`src/rtl/video_stream_tx.sv`:
```
// Frame-timing transmitter: emits VSYNC/HSYNC/EN plus byte-serial pixel data
// pulled from an upstream valid/ready source. All Tx outputs are registered.
module video_stream_tx #(
    parameter int unsigned H_ACT    = 24,
    parameter int unsigned H_BLANK  = 8,
    parameter int unsigned V_ACT    = 4,
    parameter int unsigned VS_LINES = 1,
    parameter int unsigned V_BP     = 1,
    parameter int unsigned V_FP     = 1
) (
    input  logic       clk_sys,
    input  logic       reset_sys,
    input  logic       tx_en,
    input  logic       src_valid,
    input  logic [7:0] src_data,
    output logic       src_ready,
    output logic       TxVSYNC,
    output logic       TxHSYNC,
    output logic       TxEN,
    output logic [7:0] TxData,
    output logic       busy,
    output logic       frame_done,
    output logic       underrun
);

    localparam int unsigned HTotal = H_ACT + H_BLANK;
    localparam int unsigned ColW   = $clog2(HTotal);
    localparam int unsigned LnMaxA = (VS_LINES > V_BP) ? VS_LINES : V_BP;
    localparam int unsigned LnMaxB = (V_ACT > V_FP) ? V_ACT : V_FP;
    localparam int unsigned LnMax  = (LnMaxA > LnMaxB) ? LnMaxA : LnMaxB;
    localparam int unsigned LnW    = (LnMax > 1) ? $clog2(LnMax) : 1;

    localparam logic [ColW-1:0] ColLast = ColW'(HTotal - 1);
    localparam logic [ColW-1:0] ColAct  = ColW'(H_ACT);

    typedef enum logic [2:0] {StIdle, StVsync, StVbp, StActive, StVfp} state_e;

    state_e          state_q, state_d;
    logic [ColW-1:0] col_q, col_d;
    logic [LnW-1:0]  ln_q, ln_d, ln_last;
    logic            col_end, state_end, win, xfer, frame_end;

    logic            vsync_q, hsync_q, en_q, frame_done_q, underrun_q;
    logic [7:0]      data_q;

    // State register and position counters
    always_ff @(posedge clk_sys or negedge reset_sys) begin
        if (!reset_sys) begin
            state_q <= StIdle;
            col_q   <= '0;
            ln_q    <= '0;
        end else begin
            state_q <= state_d;
            col_q   <= col_d;
            ln_q    <= ln_d;
        end
    end

    // Next-state and counter logic
    always_comb begin
        ln_last = '0;
        case (state_q)
            StVsync:  ln_last = LnW'(VS_LINES - 1);
            StVbp:    ln_last = LnW'(V_BP - 1);
            StActive: ln_last = LnW'(V_ACT - 1);
            StVfp:    ln_last = LnW'(V_FP - 1);
            default:  ln_last = '0;
        endcase

        col_end   = (col_q == ColLast);
        state_end = col_end && (ln_q == ln_last);

        state_d = state_q;
        case (state_q)
            StIdle:   if (tx_en) state_d = StVsync;
            StVsync:  if (state_end) state_d = StVbp;
            StVbp:    if (state_end) state_d = StActive;
            StActive: if (state_end) state_d = StVfp;
            StVfp:    if (state_end) state_d = tx_en ? StVsync : StIdle;
            default:  state_d = StIdle;
        endcase

        col_d = col_q;
        ln_d  = ln_q;
        if (state_q == StIdle) begin
            col_d = '0;
            ln_d  = '0;
        end else if (col_end) begin
            col_d = '0;
            ln_d  = state_end ? '0 : ln_q + LnW'(1);
        end else begin
            col_d = col_q + ColW'(1);
        end
    end

    // Combinational outputs and handshake decode
    always_comb begin
        win       = (state_q == StActive) && (col_q < ColAct);
        xfer      = win && src_valid;
        frame_end = (state_q == StVfp) && state_end;
        src_ready = win;
        busy      = (state_q != StIdle);
    end

    // One-cycle output register keeps all Tx signals mutually aligned
    always_ff @(posedge clk_sys or negedge reset_sys) begin
        if (!reset_sys) begin
            vsync_q      <= 1'b0;
            hsync_q      <= 1'b0;
            en_q         <= 1'b0;
            data_q       <= 8'h00;
            frame_done_q <= 1'b0;
            underrun_q   <= 1'b0;
        end else begin
            vsync_q      <= (state_q == StVsync);
            hsync_q      <= win;
            en_q         <= xfer;
            data_q       <= xfer ? src_data : 8'h00;
            frame_done_q <= frame_end;
            underrun_q   <= underrun_q | (win & ~src_valid);
        end
    end

    assign TxVSYNC    = vsync_q;
    assign TxHSYNC    = hsync_q;
    assign TxEN       = en_q;
    assign TxData     = data_q;
    assign frame_done = frame_done_q;
    assign underrun   = underrun_q;

endmodule

```
`config.mk`:
```
export PLATFORM = ihp-sg13g2
export DESIGN_NAME = video_stream_tx
export DESIGN_NICKNAME = d
export VERILOG_FILES = /design/src/rtl/video_stream_tx.sv
export SDC_FILE = /design/constraint.sdc
export NUM_CORES = 1
export LEC_CHECK = 0
export BUFFER_PORTS_ARGS = -buffer_cell sg13g2_buf_2
export CAP_MARGIN = 20
export CORE_AREA = 17 17 80 83
export CTS_CLUSTER_SIZE = 7
export DETAILED_ROUTE_END_ITERATION = 16
export DIE_AREA = 0 0 97 100
export PLACE_DENSITY = 0.72
export SYNTH_ARGS = -nofsm -noshare
export SYNTH_HDL_FRONTEND = slang
export SYNTH_SLANG_ARGS = --single-unit
```
`constraint.sdc`:
```
create_clock -name clk_sys -period 0.9 [get_ports clk_sys]
set_clock_uncertainty 0.05 [all_clocks]
set_input_delay 0.09 -clock clk_sys [delete_from_list [all_inputs] [get_ports clk_sys]]
set_output_delay 0.09 -clock clk_sys [all_outputs]
set_load 0.01 [all_outputs]
```
`ihp-sg13g2_excerpts/config.mk`:
```
# Excerpt of ihp-sg13g2/config.mk
# A value set with ?= is a default, which the design's own settings replace.
export DONT_USE_CELLS += \
sg13g2_lgcp_1 \
sg13g2_sighold \
sg13g2_slgcp_1 \
sg13g2_dfrbp_2
export IO_PLACER_V ?= Metal2
export IO_PLACER_H ?= Metal3
export MIN_ROUTING_LAYER    ?= Metal2
export MAX_ROUTING_LAYER    ?= Metal5
```
`ihp-sg13g2_excerpts/tech.lef`:
```
# Excerpt of ihp-sg13g2/lef/sg13g2_tech.lef
LAYER Metal2
  TYPE ROUTING ;
  DIRECTION VERTICAL ;
  PITCH 0.48 ;
  WIDTH 0.20 ;
END Metal2
LAYER Metal3
  TYPE ROUTING ;
  DIRECTION HORIZONTAL ;
  PITCH 0.42 ;
  WIDTH 0.20 ;
END Metal3
LAYER Metal4
  TYPE ROUTING ;
  DIRECTION VERTICAL ;
  PITCH 0.48 ;
  WIDTH 0.20 ;
END Metal4
LAYER Metal5
  TYPE ROUTING ;
  DIRECTION HORIZONTAL ;
  PITCH 0.42 ;
  WIDTH 0.20 ;
END Metal5
# Excerpt of ihp-sg13g2/lef/sg13g2_stdcell.lef
SITE CoreSite
  CLASS CORE ;
  SIZE 0.48 BY 3.78 ;
END CoreSite
```
`ihp-sg13g2_excerpts/setRC.tcl`:
```
# Excerpt of ihp-sg13g2/setRC.tcl
# Resistance in kohm and capacitance in pF, per um of wire. Final timing uses extracted values instead.
set_layer_rc -layer Metal2 -resistance 2.53519E-03 -capacitance 1.69121E-04
set_layer_rc -layer Metal3 -resistance 1.54329E-03 -capacitance 1.82832E-04
set_layer_rc -layer Metal4 -resistance 6.31424E-04 -capacitance 1.66454E-04
set_layer_rc -layer Metal5 -resistance 6.84051E-04 -capacitance 8.57431E-05
set_wire_rc -signal -resistance 2.07259E-03 -capacitance 1.73072E-04
set_wire_rc -clock -resistance 2.48603E-03 -capacitance 1.44812E-04
```
`ihp-sg13g2_excerpts/cells.lib`:
```
/* An excerpt, not the whole library; the values are those that the flow read. It holds, for a
   selection of cell families, the type with the most total area after synthesis (run 1). It also
   covers part of the worst setup path after layout (run 1). Some of that path's arcs have their
   delay table, with only the index points near the path's slews and loads. Of an arc's conditions,
   only those that set its delay on the path are kept. Other cells, attributes and tables are
   omitted. */
/* ihp-sg13g2/lib/sg13g2_stdcell_typ_1p20V_25C.lib */
library (sg13g2_stdcell_typ_1p20V_25C) {
  delay_model : table_lookup;
  capacitive_load_unit (1,pf);
  leakage_power_unit : "1pW";
  time_unit : "1ns";
  voltage_unit : "1V";
  input_threshold_pct_fall : 50;
  input_threshold_pct_rise : 50;
  nom_temperature : 25;
  nom_voltage : 1.2;
  output_threshold_pct_fall : 50;
  output_threshold_pct_rise : 50;
  slew_lower_threshold_pct_fall : 20;
  slew_lower_threshold_pct_rise : 20;
  slew_upper_threshold_pct_fall : 80;
  slew_upper_threshold_pct_rise : 80;
  operating_conditions (sg13g2_stdcell_typ_1p20V_25C) {
    process : 1;
    temperature : 25;
    voltage : 1.2;
  }
  lu_table_template (TIMING_DELAY_7x7ds1) {
    variable_1 : input_net_transition;
    variable_2 : total_output_net_capacitance;
  }
  cell (sg13g2_and2_1) {
    area : 9.072;
    cell_leakage_power : 137.61;
    pin (X) {
      direction : "output";
      function : "(A*B)";
    }
    pin (A) {
      direction : "input";
      capacitance : 0.00254256;
      rise_capacitance : 0.00254437;
      fall_capacitance : 0.00254074;
    }
    pin (B) {
      direction : "input";
      capacitance : 0.00253612;
      rise_capacitance : 0.0025895;
      fall_capacitance : 0.00248274;
    }
  }
  cell (sg13g2_buf_1) {
    area : 7.2576;
    pin (X) {
      direction : "output";
      function : "A";
      timing () {
        related_pin : "A";
        timing_sense : positive_unate;
        timing_type : combinational;
        cell_fall (TIMING_DELAY_7x7ds1) {
          index_1 ("0.0186, 0.0966, 0.174");
          index_2 ("0.001, 0.0234");
          values ( \
            "0.0526983, 0.107891", \
            "0.0854813, 0.142136", \
            "0.105421, 0.163464" \
          );
        }
      }
    }
    pin (A) {
      direction : "input";
      capacitance : 0.00226339;
      rise_capacitance : 0.00229273;
      fall_capacitance : 0.00223405;
    }
  }
  cell (sg13g2_dfrbpq_1) {
    area : 48.9888;
    cell_leakage_power : 510.516;
    pin (Q) {
      direction : "output";
      function : "IQ";
    }
    pin (CLK) {
      direction : "input";
      capacitance : 0.00276968;
      rise_capacitance : 0.00296935;
      fall_capacitance : 0.00253673;
    }
    pin (D) {
      direction : "input";
      capacitance : 0.00141962;
      rise_capacitance : 0.00140953;
      fall_capacitance : 0.00142972;
    }
    pin (RESET_B) {
      direction : "input";
      capacitance : 0.00508666;
      rise_capacitance : 0.00509659;
      fall_capacitance : 0.00507838;
    }
    ff (IQ,IQN) {
      clear : "RESET_B'";
      clocked_on : "CLK";
      next_state : "D";
    }
  }
  cell (sg13g2_dfrbpq_2) {
    area : 50.8032;
    pin (Q) {
      direction : "output";
      function : "IQ";
      timing () {
        related_pin : "CLK";
        timing_sense : non_unate;
        timing_type : rising_edge;
        cell_fall (TIMING_DELAY_7x7ds1) {
          index_1 ("0.0186, 0.0966");
          index_2 ("0.001, 0.0468, 0.078");
          values ( \
            "0.166796, 0.229169, 0.264228", \
            "0.204373, 0.266674, 0.301771" \
          );
        }
      }
    }
    pin (CLK) {
      direction : "input";
      capacitance : 0.00277906;
      rise_capacitance : 0.00297907;
      fall_capacitance : 0.00254571;
    }
    pin (D) {
      direction : "input";
      capacitance : 0.00142328;
      rise_capacitance : 0.00141333;
      fall_capacitance : 0.00143324;
    }
    pin (RESET_B) {
      direction : "input";
      capacitance : 0.00513072;
      rise_capacitance : 0.00514108;
      fall_capacitance : 0.00512209;
    }
    ff (IQ,IQN) {
      clear : "RESET_B'";
      clocked_on : "CLK";
      next_state : "D";
    }
  }
  cell (sg13g2_mux2_1) {
    area : 18.144;
    pin (X) {
      direction : "output";
      function : "(!S*A0)+(S*A1)";
      timing () {
        related_pin : "S";
        timing_sense : negative_unate;
        timing_type : combinational;
        when : "(A0 * !A1)";
        cell_rise (TIMING_DELAY_7x7ds1) {
          index_1 ("0.0186, 0.0966, 0.174");
          index_2 ("0.001, 0.0234");
          values ( \
            "0.115562, 0.184804", \
            "0.148863, 0.218209", \
            "0.169573, 0.238893" \
          );
        }
      }
    }
    pin (A0) {
      direction : "input";
      capacitance : 0.00278055;
      rise_capacitance : 0.00282301;
      fall_capacitance : 0.00273808;
    }
    pin (A1) {
      direction : "input";
      capacitance : 0.00288461;
      rise_capacitance : 0.0029269;
      fall_capacitance : 0.00284232;
    }
    pin (S) {
      direction : "input";
      capacitance : 0.00505031;
      rise_capacitance : 0.00509659;
      fall_capacitance : 0.00500403;
    }
  }
  cell (sg13g2_mux2_2) {
    area : 19.9584;
    pin (X) {
      direction : "output";
      function : "(!S*A0)+(S*A1)";
      timing () {
        related_pin : "S";
        timing_sense : negative_unate;
        timing_type : combinational;
        when : "(A0 * !A1)";
        cell_rise (TIMING_DELAY_7x7ds1) {
          index_1 ("0.0186, 0.0966, 0.174");
          index_2 ("0.001, 0.0468, 0.078");
          values ( \
            "0.127595, 0.205286, 0.249364", \
            "0.161034, 0.238787, 0.282912", \
            "0.181965, 0.259622, 0.303755" \
          );
        }
      }
    }
    pin (A0) {
      direction : "input";
      capacitance : 0.00277208;
      rise_capacitance : 0.00281155;
      fall_capacitance : 0.0027326;
    }
    pin (A1) {
      direction : "input";
      capacitance : 0.00287527;
      rise_capacitance : 0.00291488;
      fall_capacitance : 0.00283566;
    }
    pin (S) {
      direction : "input";
      capacitance : 0.00504218;
      rise_capacitance : 0.0050886;
      fall_capacitance : 0.00499575;
    }
  }
  cell (sg13g2_nand3_1) {
    area : 9.072;
    pin (Y) {
      direction : "output";
      function : "!(A*B*C)";
      timing () {
        related_pin : "A";
        timing_sense : negative_unate;
        timing_type : combinational;
        cell_fall (TIMING_DELAY_7x7ds1) {
          index_1 ("0.0186, 0.0966, 0.174");
          index_2 ("0.001, 0.0234");
          values ( \
            "0.0439296, 0.180243", \
            "0.0694206, 0.217081", \
            "0.0856332, 0.252329" \
          );
        }
      }
    }
    pin (A) {
      direction : "input";
      capacitance : 0.00287977;
      rise_capacitance : 0.00291574;
      fall_capacitance : 0.0028438;
    }
    pin (B) {
      direction : "input";
      capacitance : 0.00300949;
      rise_capacitance : 0.00311491;
      fall_capacitance : 0.00290407;
    }
    pin (C) {
      direction : "input";
      capacitance : 0.00297917;
      rise_capacitance : 0.00310025;
      fall_capacitance : 0.00285809;
    }
  }
  cell (sg13g2_nand3b_1) {
    area : 12.7008;
    pin (Y) {
      direction : "output";
      function : "!(!A_N*B*C)";
      timing () {
        related_pin : "A_N";
        timing_sense : positive_unate;
        timing_type : combinational;
        cell_fall (TIMING_DELAY_7x7ds1) {
          index_1 ("0.0186, 0.0966");
          index_2 ("0.001, 0.0234");
          values ( \
            "0.0761481, 0.214057", \
            "0.107709, 0.245637" \
          );
        }
      }
    }
    pin (A_N) {
      direction : "input";
      capacitance : 0.00222256;
      rise_capacitance : 0.00225252;
      fall_capacitance : 0.00219259;
    }
    pin (B) {
      direction : "input";
      capacitance : 0.00297309;
      rise_capacitance : 0.00307879;
      fall_capacitance : 0.00286738;
    }
    pin (C) {
      direction : "input";
      capacitance : 0.00298984;
      rise_capacitance : 0.00311115;
      fall_capacitance : 0.00286853;
    }
  }
  cell (sg13g2_nor2_1) {
    area : 7.2576;
    cell_leakage_power : 82.9235;
    pin (Y) {
      direction : "output";
      function : "!(A+B)";
    }
    pin (A) {
      direction : "input";
      capacitance : 0.00304068;
      rise_capacitance : 0.00301218;
      fall_capacitance : 0.00306918;
    }
    pin (B) {
      direction : "input";
      capacitance : 0.00291906;
      rise_capacitance : 0.00299277;
      fall_capacitance : 0.00284534;
    }
  }
}
```
### Use of the excerpt's cells after synthesis (run 1)

Instances and area:

| cell | number | total area (µm²) |
|---|---|---|
| dfrbpq_1 | 23 | 1126.7 |
| and2_1 | 10 | 90.7 |
| nor2_1 | 11 | 79.8 |
| nand3b_1 | 3 | 38.1 |
| mux2_1 | 2 | 36.3 |
| nand3_1 | 2 | 18.1 |
| types not in the excerpt (12) | 32 | 313.9 |
| all cells | 83 | 1703.7 |

### Worst setup path after layout (run 1), arc by arc

With extracted wires. A load is pins plus wire; the timer also models wire resistance, so a delay can differ from the table's value at that load.

| start of the path | value |
|---|---|
| path type | register -> register |
| clock arrival at the launching flip-flop | 0.1943 ns |

Arc by arc:

| cell | pins | edges | input wire delay (ns) | input transition (ns) | load capacitance (pF) | arc delay (ns) |
|---|---|---|---|---|---|---|
| dfrbpq_2 | CLK -> Q | rise -> fall | 0.0000 | 0.0698 | 0.0062 | 0.1986 |
| nand3b_1 | A_N -> Y | fall -> fall | 0.0000 | 0.0242 | 0.0064 | 0.1117 |
| buf_1 | A -> X | fall -> fall | 0.0000 | 0.0782 | 0.0062 | 0.0907 |
| mux2_2 | S -> X | fall -> rise | 0.0001 | 0.0300 | 0.0322 | 0.1852 |
| nand3_1 | A -> Y | rise -> fall | 0.0003 | 0.0840 | 0.0055 | 0.0948 |
| mux2_1 | S -> X | fall -> rise | 0.0000 | 0.0817 | 0.0021 | 0.1458 |

| end of the path | value |
|---|---|
| arrival | 1.0215 ns |
| required time | 0.9246 ns |
| path slack | -0.0969 ns |

==> qor.csv, run 1 <==
metric,value,unit
required time of the worst setup path,0.92,ns
wire length of the first global-routing pass,4.40,mm
distinct cell type count of the synthesized netlist,18,
vias in the first global route,749,
post-synthesis cell area,1700,um2
clock period minus final worst setup slack,0.997,ns
switching power as a share of total power,0.124,
switching power summed over all nets,0.000215,W
Detail Route Metal4 WL,5,um
Internal,0.00153,W
Metal2 layer wirelength in the final routing,1.66,mm
vertical die dimension,100,um
CTS tree,built,
Static Leak,104,nW
deepest clock path buffer count,2,
post-route total power,0.00174,W
number of detailed-routing iterations run before antenna repair,4,
H-tree levels,2,
share of final-layout standard cells stronger than drive strength 1,0.317,
filler instances,192,
maximum number of pins on one net before global-route repair,9,
final clock period utilization by the worst path,1.11,
Ports,27,
Power per Cell Area,736,nW/um2
post-synthesis mux area share,0.0213,
pins over their fanout limit,0,
TritonCTS Sinks,23,
top routing layer in use,Metal4,
type of destination of the critical path,register,
Clock Tree Root,buf_2,
fraction of synthesized cell area in xor and xnor cells,0.0426,
launch instance of the worst register-to-register path,state_q[2]$_DFFE_PN0P_,
dominant combinational cell family by area after synthesis,simple AND/OR/NAND/NOR gates,
die extent in x,97,um
Overall Global Routing Usage,0.0427,
tap cells,0,
library cell contributing the largest single delay on the critical path,dfrbpq_2,
type of origin of the critical path,register,
critical path class,register to register,
"Worst Setup Slack, final",-0.0969,ns
clock-pin transition on the worst setup and hold timing paths,0.07,ns
cell area after layout,2370,um2
Routed Metal3 length,1.12,mm
clock group share of total power,0.192,
Sequential Power Share,0.777,
chain of cells forming the critical path,nand3b_1 > buf_1 > mux2_2 > nand3_1 > mux2_1,
insertion delay to the later sink of the worst-skew pair,0.19,ns
Synthesis Warnings,1,
die area,9700,um2
detailed-route wire length,2.79,mm
failing checks,negative setup slack,
"synthesized-area fraction occupied by ao, oa, aoi and oai cells",0.0458,
starting density of the core,0.451,
run status,"finished, violations left",
number of diodes,0,
remaining routing DRC violations,0,
Mapped Cells,83,
number of buffers created by CTS,5,
max-capacitance violation count,0,
Via density,4.97,
number of synthesized register bits,23,
via count,720,
peak supply drop,0.00560,V
cell count of the worst reg-to-reg path,5,
Syn Nets,95,
Detail Placement HPWL,2.06,mm
Routed wire per std cell,19.2,um
worst-case register-to-register setup slack,-0.1,ns
fraction of the yosys area taken by sequential cells,0.661,
Synth Area per Inst,20.5,um2
Max-slew headroom,0.940,
Area growth syn-to-layout,38.9,%
largest stage delay on the critical path,0.20,ns
critical path peak fanout,8,
final weighted congestion of routability-driven global placement,0.461,
number of nets in the final layout,156,
Port-buffer cells,26,
fraction of the mapped netlist area in simple logic gates,0.208,
number of pins with negative max-slew slack in the final report,0,
capture point of the worst reg-to-reg path,state_q[1]$_DFFE_PN0P_,
Fmax achieved,1.00,GHz
end-of-flow core utilization,0.627,
sum of negative setup slack,-0.720,ns
global route overflow,0,
antenna violations before repair,0,
number of setup violations in the final report,15,
worst hold path class,input port to asynchronous set/reset pin,
"antenna viol nets, final",0,
drt first-iter violations,28,
Tightest Pin Transition,0.149,ns
final hold slack,0.0603,ns
Logic pwr share,0.031,
Rows,16,
final hold violation count,0,
RSZ-0062 raised after global routing,true,
Placed Area,2080,um2
area of the core,3770,um2
"Arr. time, crit path",1.02,ns
[synth_stat cells (all sizes together)]
cell type  number  area share
nand2           5       0.021
nand4           4       0.026
nor3            2       0.011
dfrbpq         23        0.66
and2           10       0.053
o21ai           2       0.011
xnor2           2       0.017
a21oi           1      0.0053
nand3b          3       0.022
buf             1      0.0053
inv             5       0.016
nor2           12       0.053
a21o            4       0.030
nand3           2       0.011
nor2b           2       0.011
xor2            3       0.026
mux2            2       0.021
[state kept, by name, summed over array words and instances, names as in the netlist]
name,flops
state_q,3
TxVSYNC,1
TxEN,1
TxHSYNC,1
underrun,1
ln_q,2
col_q,5
frame_done,1
TxData,8
[cells by family after synthesis]
logic type,Yosys count
muxes,2
DFF,23
buffers and inverters,6
and+or+nand+nor,40
AOI/OAI and AO/OA,7
xor gates and xnor gates,5
[worst max-delay path, delay by kind of cell (launching register included)]
family	cells	cell delay [ns]
multiplexers	2	0.34
flip-flops	1	0.20
AND/OR/NAND/NOR	2	0.20
buffers and inverters	1	0.09
[final cells by class]
type	instances	area, um2	area share
multi-input combinational	54	552	0.233
clock inverter	1	5.44	0.00230
sequential	23	1130	0.479
inverter	5	27.2	0.0115
clock buffer	7	59.9	0.0253
timing repair buffer	55	590	0.249
[through the flow]
step	std cells	worst slack (ns)
after detailed placement	125	-0.0164
final	145	-0.0969
after CTS	141	-0.0947
after global placement	125	0.000385
after floorplan	83	-0.0482
after global routing	145	-0.181
[metal layers]
| layer | global-route usage | vias to the layer above |
|---|---|---|
| Metal1 | - | 413 |
| Metal2 | 0.111 | 305 |
| Metal3 | 0.0665 | 2 |
| Metal4 | 0 | 0 |
| Metal5 | 0 | - |
[repair_timing]
item	4_1_cts	5_1_grt
pin swaps	0	1
gates resized for setup	6	3
hold buffers	4	4
endpoints found under the setup margin	13	21
setup buffers	4	0
hold endpoints to repair	4	4
gates cloned	0	0
[power by group through the flow]
stage / clock, W / combinational [W] / sequential [W]
after floorplan: 0 / 0.000000401 / 0.00138
after global placement: 0 / 0.0000321 / 0.00138
after detailed placement: 0 / 0.0000325 / 0.00138
after CTS: 0.000347 / 0.0000434 / 0.00135
after global routing: 0.000376 / 0.0000585 / 0.00135
final: 0.000334 / 0.0000538 / 0.00135
[how the worst max path moves through the flow]
stage / slack, ns / end / startpoint / cells after the start
after floorplan: -0.05 / state_q[1]$_DFFE_PN0P_ / state_q[2]$_DFFE_PN0P_ / 4
after global placement: 0.0004 / state_q[0]$_DFFE_PN0P_ / state_q[2]$_DFFE_PN0P_ / 4
after detailed placement: -0.02 / state_q[1]$_DFFE_PN0P_ / state_q[2]$_DFFE_PN0P_ / 4
after CTS: -0.09 / state_q[1]$_DFFE_PN0P_ / state_q[2]$_DFFE_PN0P_ / 5
after global routing: -0.18 / src_ready / state_q[2]$_DFFE_PN0P_ / 5
final: -0.1 / state_q[1]$_DFFE_PN0P_ / state_q[2]$_DFFE_PN0P_ / 5
[layout by cell type (no fill, tap or decap), types with 2 or more instances in the layout]
cell type      count
nand3_1            2
buf_2             34
dfrbpq_1          20
dlygate4sd3_1      8
buf_1             16
o21ai_1            2
xnor2_1            2
inv_1              6
dfrbpq_2           3
nand3b_1           3
nor2_1            11
nor3_1             2
xor2_1             3
and2_1             9
nand4_1            4
buf_8              4
a21o_1             4
nand2_1            4
No activity file was read; power rests on OpenSTA's default activity.
==> run 2, diff against run 1 <==
--- a/config.mk
+++ b/config.mk
@@ -7,2 +7,3 @@
 export LEC_CHECK = 0
+export ABC_AREA = 1
 export BUFFER_PORTS_ARGS = -buffer_cell sg13g2_buf_2
@@ -13,3 +14,3 @@
 export DIE_AREA = 0 0 97 100
-export PLACE_DENSITY = 0.72
+export PLACE_DENSITY = 0.73
 export SYNTH_ARGS = -nofsm -noshare
==> constraint.sdc (replaced) <==
create_clock -name clk_sys -period 0.9 [get_ports clk_sys]
set_clock_uncertainty 0.05 [all_clocks]
set_input_delay 0.225 -clock clk_sys [delete_from_list [all_inputs] [get_ports clk_sys]]
set_output_delay 0.225 -clock clk_sys [all_outputs]
set_load 0.01 [all_outputs]
==> qor.csv, run 2 <==
metric,value,unit
area of the core,3770,um2
Tightest Pin Transition,0.151,ns
fraction of the yosys area taken by sequential cells,0.644,
stages on the worst setup path,5,
number of synthesized register bits,23,
FF+latch area,1130,um2
max-capacitance violation count,0,
TritonCTS Sinks,23,
worst hold path class,input port to register,
cell accounting for the most synthesized area,dfrbpq_1,
number of buffers created by CTS,5,
Clock Tree Root,buf_2,
"Arr. time, crit path",0.76,ns
number of setup violations in the final report,15,
clock period minus final worst setup slack,1.03,ns
drt first-iter violations,89,
largest stage delay on the critical path,0.23,ns
die area,9700,um2
Overall Global Routing Usage,0.0490,
library cell contributing the largest single delay on the critical path,dfrbpq_2,
Max-slew headroom,0.940,
final weighted congestion of routability-driven global placement,0.470,
insertion delay to the later sink of the worst-skew pair,0.19,ns
most frequent cells in the layout,"buf_2, dfrbpq_1, buf_1",
share of final-layout standard cells stronger than drive strength 1,0.408,
"Worst Setup Slack, final",-0.131,ns
number of instances on the worst hold path,2,
"commonest non-fill, non-tap cell in the layout",buf_2,
run status,"finished, violations left",
most numerous cell in the Yosys netlist,dfrbpq_1,
Syn Nets,107,
type of origin of the critical path,register,
area share of the largest cell type after synthesis,0.644,
via count,820,
Synth Area per Inst,18.4,um2
antenna violations before repair,0,
cell type group with the largest total delay on the critical path,buffers and inverters,
maximum number of pins on one net before global-route repair,9,
top cells by area in the synthesized netlist,"dfrbpq_1, nand2_1, nor2b_1",
number of nets in the final layout,170,
RSZ-0062 raised after global routing,true,
Fmax achieved,0.970,GHz
"antenna viol nets, final",0,
sum of buffers and inverters on the critical path,4,
filler instances,193,
vertical die dimension,100,um
number of pins with negative max-slew slack in the final report,0,
tap cells,0,
wire length of the first global-routing pass,5.03,mm
chain of cells forming the critical path,inv_8 > buf_1 > buf_8 > nand2_2 > buf_2,
type of destination of the critical path,output pin,
post-synthesis cell area,1750,um2
Power per Cell Area,728,nW/um2
"number of standard cells in the layout, taps in and fillers out",157,
final clock period utilization by the worst path,1.15,
Routed wire per std cell,20.6,um
detailed-route wire length,3.23,mm
failing checks,negative setup slack,
placed insts,139,
CTS tree,built,
critical path class,register to output pin,
H-tree levels,2,
post-route total power,0.00174,W
critical path peak fanout,3,
flip-flop count of the largest register after layout,8,
cell count of the worst reg-to-reg path,11,
clock-pin transition on the worst setup and hold timing paths,0.07,ns
global route overflow,0,
number of detailed-routing iterations run before antenna repair,4,
number of diodes,0,
Area growth syn-to-layout,36.7,%
die extent in x,97,um
final hold slack,0.127,ns
Detail Placement HPWL,2.36,mm
starting density of the core,0.463,
Ports,27,
deepest clock path buffer count,2,
pins over their fanout limit,0,
Synthesis Warnings,1,
vias in the first global route,825,
Mapped Cells,95,
distinct cell type count of the synthesized netlist,17,
area taken by multi-input logic gates,577,um2
Synth top cells by count,"dfrbpq_1, nand2_1, inv_1",
final hold violation count,0,
Rows,16,
Static Leak,103,nW
Port-buffer cells,26,
required time of the worst setup path,0.62,ns
Via density,5.22,
remaining routing DRC violations,0,
Post-synth top flop,dfrbpq_1,
peak supply drop,0.00351,V
[run 2: cell type report]
class | count | share of cell area
clock buffers | 5 | 0.0190
flip-flops and latches | 23 | 0.473
clock inverters | 1 | 0.00228
repair buffers | 56 | 0.229
inverters | 12 | 0.0349
multi-input cells | 60 | 0.241
[run 2: timing repair]
action,in CTS,in global routing
gates resized for setup,10,14
setup buffers,11,3
pin swaps,5,4
hold buffers,0,0
endpoints found under the setup margin,13,23
[run 2: where the power goes]
part	total, W	switching, W	internal, W
Sequential	0.00136	0.00000288	0.00135
Combinational	0.0000695	0.0000325	0.0000369
Clock	0.000315	0.000201	0.000115
Total	0.00174	0.000236	0.00150
[run 2: per-stage QoR]
stage | area [um2] | util | setup TNS (ns) | setup WS (ns)
after floorplan | 1750 | - | 0 | 0.00313
after global placement | 2120 | 0.562 | 0 | 0.0154
after detailed placement | 2120 | 0.562 | -0.0402 | -0.0211
after CTS | 2270 | 0.602 | -0.616 | -0.129
after global routing | 2390 | 0.634 | -2.88 | -0.207
final | 2390 | 0.634 | -1.04 | -0.131
[run 2: kinds of logic after synthesis]
kind of cell / after synthesis / share of synthesized area
AND/OR/NAND/NOR: 53 / 0.271
flip-flops: 23 / 0.644
buffers and inverters: 12 / 0.0456
AO/OA/AOI/OAI: 6 / 0.0311
XOR/XNOR: 1 / 0.00830
[run 2: final timing paths]
path / from / end / slack (ns)
worst max-delay path: state_q[2]$_DFFE_PN0P_ / busy / -0.13
worst min-delay path: src_data[7] / TxData[7]$_DFF_PN0_ / 0.13
worst max register to register: state_q[2]$_DFFE_PN0P_ / state_q[0]$_DFFE_PN0P_ / -0.13
worst min register to register: underrun$_DFF_PN0_ / underrun$_DFF_PN0_ / 0.24
max in group asynchronous: reset_sys / ln_q[0]$_DFFE_PN0P_ / 0.36
min in group asynchronous: reset_sys / TxData[7]$_DFF_PN0_ / 0.22
[run 2: per-layer routing]
metal	global-route usage	up-vias	wire length, um	part of all wire
Metal1	-	445	-	-
Metal2	0.147	353	2060	0.64
Metal3	0.0623	22	1070	0.33
Metal4	0	0	97	0.030
Metal5	0	-	0	0
==> run 3, diff against run 2 <==
Settings changed: BUFFER_PORTS_ARGS -buffer_cell sg13g2_buf_2 to not set, DONT_BUFFER_PORTS set to 1, PLACE_DENSITY 0.73 to not set.
==> qor.csv, run 3 (synthesis gave the netlist of run 2 again) <==
metric,value,unit
run status,"finished, violations left",
failing checks,negative setup slack,
deepest clock path buffer count,2,
die area,9700,um2
insertion delay to the later sink of the worst-skew pair,0.21,ns
Internal,0.00148,W
switching power as a share of total power,0.132,
wire length of the first global-routing pass,4.71,mm
clock group share of total power,0.190,
TritonCTS Sinks,23,
peak supply drop,0.00680,V
Tightest Pin Transition,0.145,ns
Max-slew headroom,0.942,
worst hold path class,input port to asynchronous set/reset pin,
detailed-route wire length,3.01,mm
"Arr. time, crit path",0.81,ns
most frequent cells in the layout,"dfrbpq_1, buf_1, inv_1, nand2_2, buf_2",
post-cts hold buffer count,0,
pins over their fanout limit,0,
vias in the first global route,753,
clock period minus final worst setup slack,1.08,ns
cell area after layout,2140,um2
Detail Placement HPWL,2.10,mm
number of nets in the final layout,140,
worst setup path startpoint,state_q[2]$_DFFE_PN0P_,
drt first-iter violations,74,
Rows,16,
end-of-flow core utilization,0.567,
Placed Area,1880,um2
sum of negative setup slack,-1.37,ns
Area growth syn-to-layout,22.3,%
Overall Global Routing Usage,0.0486,
Ports,27,
number of diodes,0,
launch instance of the worst register-to-register path,state_q[2]$_DFFE_PN0P_,
RSZ-0062 raised after global routing,true,
starting density of the core,0.463,
number of buffers created by CTS,5,
antenna violations before repair,0,
Routed wire per std cell,23.7,um
post-route total power,0.00171,W
remaining routing DRC violations,0,
global route overflow,0,
tap cells,0,
Clock Tree Root,buf_2,
area of the core,3770,um2
number of pins with negative max-slew slack in the final report,0,
share of final-layout standard cells stronger than drive strength 1,0.323,
flip-flop count of the largest register after layout,8,
Fmax achieved,0.923,GHz
clock-pin transition on the worst setup and hold timing paths,0.08,ns
filler instances,196,
Power per Cell Area,799,nW/um2
die extent in x,97,um
switching power summed over all nets,0.000225,W
"Worst Setup Slack, final",-0.184,ns
type of destination of the critical path,output pin,
H-tree levels,2,
maximum number of pins on one net before global-route repair,24,
Via density,5.61,
type of origin of the critical path,register,
CTS tree,built,
final hold violation count,0,
number of detailed-routing iterations run before antenna repair,4,
Static Leak,116,nW
max-capacitance violation count,0,
required time of the worst setup path,0.62,ns
number of setup violations in the final report,20,
critical path class,register to output pin,
Sequential Power Share,0.798,
vertical die dimension,100,um
via count,713,
Port-buffer cells,0,
"antenna viol nets, final",0,
"commonest non-fill, non-tap cell in the layout",dfrbpq_1,
critical path peak fanout,2,
Logic pwr share,0.012,
final weighted congestion of routability-driven global placement,0.459,
final clock period utilization by the worst path,1.20,
==> run 3: what timing repair did <==
item	CTS	global route
resized for setup	17	11
pin swaps	6	3
setup buffers	12	1
setup endpoints to repair	18	23
==> run 3: critical path: stages, from the launching register on <==
cell and delay (ns):
dfrbpq_2 0.23, inv_8 0.02, buf_1 0.08, buf_2 0.09
nand2_2 0.08, buf_8 0.10
==> run 3: final cells by class <==
type | count | area [um2] | share of cell area
clock buffer | 5 | 45.4 | 0.0212
clock inverter | 1 | 5.44 | 0.00254
inverter | 12 | 79.8 | 0.0373
multi-input combinational | 60 | 595 | 0.278
sequential | 23 | 1130 | 0.529
timing repair buffer | 26 | 281 | 0.131
==> run 3: power groups by stage <==
| stage | sequential, W | clock, W | combinational, W |
|---|---|---|---|
| after floorplan | 0.00138 | 0 | 0.0000141 |
| after global placement | 0.00139 | 0 | 0.0000177 |
| after detailed placement | 0.00139 | 0 | 0.0000179 |
| after CTS | 0.00136 | 0.000334 | 0.0000202 |
| after global routing | 0.00136 | 0.000374 | 0.0000229 |
| final | 0.00136 | 0.000324 | 0.0000213 |
==> run 3: routing by layer <==
| metal | wire length (um) | GRT usage |
|---|---|---|
| Metal5 | 0 | 0 |
| Metal4 | 72 | 0 |
| Metal2 | 1770 | 0.134 |
| Metal3 | 1160 | 0.0703 |
==> run 3: path summary, 6_finish.rpt <==
check,end,slack [ns],cells after the start
max in group asynchronous,TxData[6]$_DFF_PN0_,0.70,0
worst max register to register,state_q[0]$_DFFE_PN0P_,-0.14,10
min in group clk_sys,TxData[1]$_DFF_PN0_,0.06,1
worst max-delay path,busy,-0.18,5
worst min-delay path,ln_q[1]$_DFFE_PN0P_,0.06,0
worst min register to register,col_q[4]$_DFF_PN0_,0.25,2
==> run 3: metrics by stage <==
stage | std cells | hold slack [ns] | setup WS (ns)
final | 127 | 0.0551 | -0.184
after global routing | 127 | 0.0217 | -0.258
after CTS | 128 | 0.0446 | -0.192
after detailed placement | 112 | 0.238 | -0.0946
after global placement | 112 | 0.229 | -0.0417
after floorplan | 95 | 0.209 | 0.00313
